File: config.mk
export PLATFORM = ihp-sg13g2
export DESIGN_NAME = fcache_ctrl
export DESIGN_NICKNAME = d
export VERILOG_FILES = /design/src/rtl/fcache_ctrl.sv
export SDC_FILE = /design/constraint.sdc
export NUM_CORES = 2
export LEC_CHECK = 0
export BUFFER_PORTS_ARGS = -buffer_cell sg13g2_buf_1
export CAP_MARGIN = 20
export CORE_UTILIZATION = 35
export DETAILED_ROUTE_END_ITERATION = 8
export PLACE_DENSITY = 0.6
export SLEW_MARGIN = 25
export SYNTH_ARGS = -nofsm -noshare
export SYNTH_HDL_FRONTEND = slang
export SYNTH_SLANG_ARGS = --single-unit
File: constraint.sdc
create_clock -name clk -period 3.75 [get_ports clk]
set_input_delay 0.375 -clock clk [delete_from_list [all_inputs] [get_ports clk]]
set_output_delay 0.375 -clock clk [all_outputs]
set_load 0.02 [all_outputs]
File: src/rtl/fcache_ctrl.sv
// ---------------------------------------------------------------------------
// fcache_ctrl -- frame-cache controller.
//
// Saves the whole f-register bank (NREGS words of W bits) onto an internal
// LIFO frame stack on a call, and restores the most recent frame on a return.
// Frames move through a W-bit single-port RAM, one word per cycle.
//
// Ports:
//   clk          system clock, rising edge
//   reset        synchronous, active-high reset
//   save_req     push fcOut onto the stack (sampled in IDLE only)
//   restore_req  pop the top frame into fcIn (sampled in IDLE only)
//   fcOut        live f-register bank, word k = fcOut[W*k +: W]
//   fcIn         restored frame, same layout, registered
//   restore      one-cycle strobe, fcIn valid while high
//   busy         high in SAVE / READ / LOAD
//   done         one-cycle pulse when an accepted request completes
//   overflow     sticky: save attempted with the stack full
//   underflow    sticky: restore attempted with the stack empty
//   depth        number of frames currently stored
// ---------------------------------------------------------------------------
module fcache_ctrl #(
  parameter int W     = 16,
  parameter int NREGS = 15,
  parameter int DEPTH = 8
) (
  input  logic                         clk,
  input  logic                         reset,
  input  logic                         save_req,
  input  logic                         restore_req,
  input  logic [W*NREGS-1:0]           fcOut,
  output logic [W*NREGS-1:0]           fcIn,
  output logic                         restore,
  output logic                         busy,
  output logic                         done,
  output logic                         overflow,
  output logic                         underflow,
  output logic [$clog2(DEPTH+1)-1:0]   depth
);

  localparam int FRAME_W = W * NREGS;
  localparam int DEPTH_W = $clog2(DEPTH + 1);
  localparam int IDX_W   = $clog2(NREGS);
  localparam int ADDR_W  = $clog2(DEPTH * NREGS);

  typedef enum logic [2:0] {
    S_IDLE,
    S_SAVE,
    S_READ,
    S_LOAD,
    S_FIN
  } state_e;

  state_e               state_q, state_d;
  logic [IDX_W-1:0]     idx_q, idx_d;
  logic [DEPTH_W-1:0]   sp_q, sp_d;
  logic [FRAME_W-1:0]   snap_q, snap_d;
  logic [FRAME_W-1:0]   stage_q, stage_d;
  logic [FRAME_W-1:0]   fcin_q, fcin_d;
  logic                 restore_q, restore_d;
  logic                 done_q, done_d;
  logic                 ovf_q, ovf_d;
  logic                 unf_q, unf_d;

  logic [W-1:0]         mem [DEPTH*NREGS];
  logic [W-1:0]         rd_data_q;
  logic                 mem_we;
  logic [DEPTH_W-1:0]   frame_sel;
  logic [ADDR_W-1:0]    mem_addr;

  // Frame base plus word offset; frame_sel picks sp (push) or sp-1 (pop).
  assign mem_addr = ADDR_W'(frame_sel) * ADDR_W'(NREGS) + ADDR_W'(idx_q);

  // NOTE: the stack RAM has no reset; its contents are meaningless until
  // written, and resetting it would prevent RAM inference.
  always_ff @(posedge clk) begin
    if (mem_we) begin
      mem[mem_addr] <= snap_q[W-1:0];
    end
    if (state_q == S_READ) begin
      rd_data_q <= mem[mem_addr];
    end
  end

  always_comb begin
    // NOTE: every signal gets a default here so no path leaves it unassigned,
    // which would otherwise infer a latch.
    state_d   = state_q;
    idx_d     = idx_q;
    sp_d      = sp_q;
    snap_d    = snap_q;
    stage_d   = stage_q;
    fcin_d    = fcin_q;
    ovf_d     = ovf_q;
    unf_d     = unf_q;
    mem_we    = 1'b0;
    frame_sel = sp_q;

    unique case (state_q)
      S_IDLE: begin
        // save has priority; a simultaneous restore_req is simply dropped
        if (save_req) begin
          if (sp_q == DEPTH_W'(DEPTH)) begin
            ovf_d   = 1'b1;
            state_d = S_FIN;
          end else begin
            snap_d  = fcOut;
            idx_d   = '0;
            state_d = S_SAVE;
          end
        end else if (restore_req) begin
          if (sp_q == '0) begin
            unf_d   = 1'b1;
            state_d = S_FIN;
          end else begin
            idx_d   = '0;
            state_d = S_READ;
          end
        end
      end

      S_SAVE: begin
        // Snapshot is shifted down so the word being written is always [W-1:0].
        mem_we = 1'b1;
        snap_d = snap_q >> W;
        if (idx_q == IDX_W'(NREGS - 1)) begin
          sp_d    = sp_q + DEPTH_W'(1);
          state_d = S_FIN;
        end else begin
          idx_d = idx_q + IDX_W'(1);
        end
      end

      S_READ: begin
        frame_sel = sp_q - DEPTH_W'(1);
        // Read data lags the address by one cycle, so the word arriving while
        // idx is k belongs to slot k-1. Words enter at the top and shift down.
        if (idx_q != '0) begin
          stage_d = {rd_data_q, stage_q[FRAME_W-1:W]};
        end
        if (idx_q == IDX_W'(NREGS - 1)) begin
          state_d = S_LOAD;
        end else begin
          idx_d = idx_q + IDX_W'(1);
        end
      end

      S_LOAD: begin
        // Last word (slot 14) joins the staged words on the way into fcIn.
        fcin_d  = {rd_data_q, stage_q[FRAME_W-1:W]};
        sp_d    = sp_q - DEPTH_W'(1);
        state_d = S_FIN;
      end

      S_FIN: begin
        state_d = S_IDLE;
      end

      default: begin
        state_d = S_IDLE;
      end
    endcase
  end

  // Strobes are registered so restore coincides with the new fcIn value.
  assign restore_d = (state_q == S_LOAD);
  assign done_d    = (state_q == S_FIN);

  // NOTE: sequential state uses non-blocking assignments so every flop samples
  // values from before the edge, independent of statement order.
  always_ff @(posedge clk) begin
    if (reset) begin
      state_q   <= S_IDLE;
      idx_q     <= '0;
      sp_q      <= '0;
      snap_q    <= '0;
      stage_q   <= '0;
      fcin_q    <= '0;
      restore_q <= 1'b0;
      done_q    <= 1'b0;
      ovf_q     <= 1'b0;
      unf_q     <= 1'b0;
    end else begin
      state_q   <= state_d;
      idx_q     <= idx_d;
      sp_q      <= sp_d;
      snap_q    <= snap_d;
      stage_q   <= stage_d;
      fcin_q    <= fcin_d;
      restore_q <= restore_d;
      done_q    <= done_d;
      ovf_q     <= ovf_d;
      unf_q     <= unf_d;
    end
  end

  assign fcIn      = fcin_q;
  assign restore   = restore_q;
  assign done      = done_q;
  assign overflow  = ovf_q;
  assign underflow = unf_q;
  assign depth     = sp_q;
  assign busy      = (state_q == S_SAVE) || (state_q == S_READ) ||
                     (state_q == S_LOAD);

endmodule

==> reports/results.txt <==
# rows - 211
Internal - 0.0573 W
run status - complete, no violations
IO Port Bufs - 492
critical-path cell list - inv_4 -> buf_1 -> o21ai_1 -> buf_1 -> nand4_1 -> nand4_1 -> buf_2 -> buf_8 -> buf_1 -> buf_1 -> buf_1 -> buf_1 -> a22oi_1 -> and3_1 -> a21oi_1 -> or4_1 -> a221oi_1 -> a22oi_1
Final period util - 95.9%
largest net degree at the start of global routing - 9
share of cells above drive strength 1 - 4.84%
htree depth - 6
Cell Pwr Density - 253 nW/um^2
io pins - 493
relative slew slack - 68.0%
R2R Path End - rd_data_q[11]
synth top area cells - dfrbpq_1 (58%), mux2_1 (16%), nand2_1 (4.7%)
DR pass1 iterations - 5
HPWL after DPL - 422000 microns
P&R area growth vs syn - 19.7%
total vias in the final route - 90000
WL/cell - 36.3 microns
Critical Path End - rd_data_q[11]
CP Launch Type - flop
Worst Reg2Reg Path Length in Cells - 18
cell taking the most area after synthesis - dfrbpq_1
core area - 640000 sq um
fill cell count - 37400
critical path arrival - 3.90 ns
Yosys cell types - 39
initial antenna violation count - 14
CP max-delay cell - a221oi_1
CP peak stage delay - 0.53 ns
Final setup viols - 0
LEAKAGE - 24800 nW
Crit Path Class - flop to flop
post-synth top area share - 57.7%
Synth warnings - 1
ant diodes - 0
hold_ws - 0.185 ns
register area - 130000 sq um
die width - 838 microns
Routed Antenna Nets - 0
clock share of power - 39.1%
footprint of the multi-input gates - 79500 sq um
worst-path maximum fanout - 8
number of vias per cell - 6.02
post-synthesis average cell area - 21.0 sq um
instance count of the mapped netlist - 10700
Clock Pin Slew Worst Setup and Hold Paths - 0.02 ns
die footprint - 702000 sq um
Remaining DRCs - 0
pre-CTS setup slack - -0.155 ns
Detailed Route Iter0 Violations - 5478
grt ovf - 0
worst skew pair latency - 0.47 ns
CTS Buf Count - 405
Final Skew - 0.0195 ns
sequential area share after synthesis - 57.7%
FF+latch count, synth - 2655
Max-Cap Viols - 0
Netlist Area Pre-Place - 225000 sq um
nets@finish - 15100
total clock sinks - 2655
CTS tree - built
sw power - 0.0111 W
Synth Flop Type - dfrbpq_1
Pins Over Slew Limit - 0
Worst EP required - 4.06 ns
Setup crit end kind - flop
Sequential Power Share - 57.4%
Overall Power - 0.0684 W
clock root buffer - buf_16
final setup margin - 0.152 ns
first-pass GRT wire length - 768000 microns
reg2reg start - state_q[1]
Starting Density - 35.2%
worst hold path type - input pin to flop
total wire length - 542000 microns
min cycle time layout - 3.60 ns
Final Hold Violating Endpoints - 0
Max VDD drop - 11.7 mV
hold depth - 3
Max Freq - 0.278 GHz
Placer Congestion - 0.511
switching power share of the total - 16.2%
deepest clock path buffer count - 4
cell mode on critical path - buf_1
Slew @ Worst Pin - 0.803 ns
Die Ht - 838 microns
Worst R2R Setup Slack - 0.15 ns
worst setup path startpoint - state_q[1]
max-fanout violation count - 0
GRT Total Usage - 9.53%
well-tap cell count - 0
Non-Filler Instances - 14900
vias in the first global route - 93000
dpl cells - 14300
Comb power frac - 3.5%
## power groups by stage
stage,clock network [W],logic [W],registers (W)
after detailed placement,0,0.00219,0.0396
after global placement,0,0.00218,0.0396
after CTS,0.0267,0.00232,0.0393
after floorplan,0,0.00141,0.0393
final,0.0267,0.00237,0.0393
after global routing,0.0278,0.00265,0.0393
## worst min path at each step
stage                           start           to
after floorplan           stage_q[16]      fcIn[0]
after global placement      fcIn[221]    fcIn[221]
after detailed placement     fcIn[99]     fcIn[99]
after CTS                  fcOut[161]  snap_q[161]
after global routing       fcOut[128]  snap_q[128]
final                      fcOut[232]  snap_q[232]
## registers in the layout, indices dropped and copies added, names as in the netlist
register / count
snap_q: 240
underflow: 1
stage_q: 224
idx_q: 4
rd_data_q: 16
fcIn: 240
restore: 1
done: 1
overflow: 1
state_q: 3
mem: 1920
depth: 4
## per-layer routing
metal / vias up / share of wire [%] / GRT usage, % / wire [microns]
Metal4: 30 / 3.6 / 0.295 / 19700
Metal3: 2102 / 46 / 16.1 / 251000
Metal5: - / 0.037 / 0 / 202
Metal1: 45600 / - / - / -
Metal2: 42200 / 50 / 22.2 / 271000
## layout by cell type (no fill, tap or decap), types with 3 or more instances in the layout
cell type      instances
buf_2                161
dlygate4sd3_1        190
o21ai_1              154
a21oi_1             1133
buf_16               457
xor2_1                 4
or2_1                  6
and4_1                 7
nor4_2                 3
tiehi               2655
and3_1               171
dfrbpq_1            2653
nand2b_1              32
nand2_1             1470
nor2b_1               67
buf_1               1889
mux2_1              2007
buf_8                 28
or3_1                  4
nand2_2               16
a221oi_1              38
nand4_1              160
and2_1                75
nor2_2                 6
or4_1                 37
xnor2_1               13
nor3_2                 3
inv_1                130
nand3_1              123
nor3_1                16
a21o_1                34
buf_4                 40
nor2_1               269
a22oi_1              873
nor4_1                11
## Yosys cell counts, drive strengths merged, types with 34 or more instances
cell type	instances
nand4	160
a21oi	1134
a221oi	38
and3	172
nor2	275
o21ai	154
nor2b	67
and2	77
a21o	34
nand3	123
mux2	2007
buf	1187
a22oi	873
dfrbpq	2655
inv	131
nand2	1486
or4	37
## layout make-up
class	instances	area share [%]
clock buffer	457	7.68
multi-input combinational	6739	29.5
tie	2655	7.14
sequential	2655	48.2
inverter	131	0.267
timing repair buffer	2308	7.23
clock inverter	1	0.00202
## critical path, delay by kind of cell (launching register included)
| kind | cells | cell delay [ns] |
|---|---|---|
| buffers and inverters | 9 | 1.40 |
| flip-flops | 1 | 0.22 |
| AO/OA/AOI/OAI | 5 | 1.13 |
| AND/OR/NAND/NOR | 4 | 0.67 |
## per-stage QoR
step	TNS [ns]	instance area [sq um]	util, %
2_1_floorplan	0	245000	-
3_3_place_gp	-0.188	246000	38.4
3_5_place_dp	-0.155	246000	38.4
4_1_cts	0	270000	42.1
5_1_grt	-0.0187	270000	42.2
6_report	0	270000	42.2
## what timing repair did
action                                  CTS  global route
hold endpoints to repair                190             0
setup buffers                             0            22
hold buffers                            190             0
endpoints found under the setup margin    1             2
pin swaps                                 3            15
gates cloned                              0             0
gates resized for setup                  10            26
## kinds of logic after synthesis
| group | count (synthesis) | share of synthesized area (%) |
|---|---|---|
| mux | 2007 | 16.2 |
| simple gates | 2482 | 9.16 |
| compound gates | 2233 | 9.82 |
| buf+inv | 1318 | 7.06 |
| xor+xnor | 17 | 0.109 |
| other cells | 1 | 0.00322 |
| flops | 2655 | 57.7 |
No activity file was read; power rests on OpenSTA's default activity.
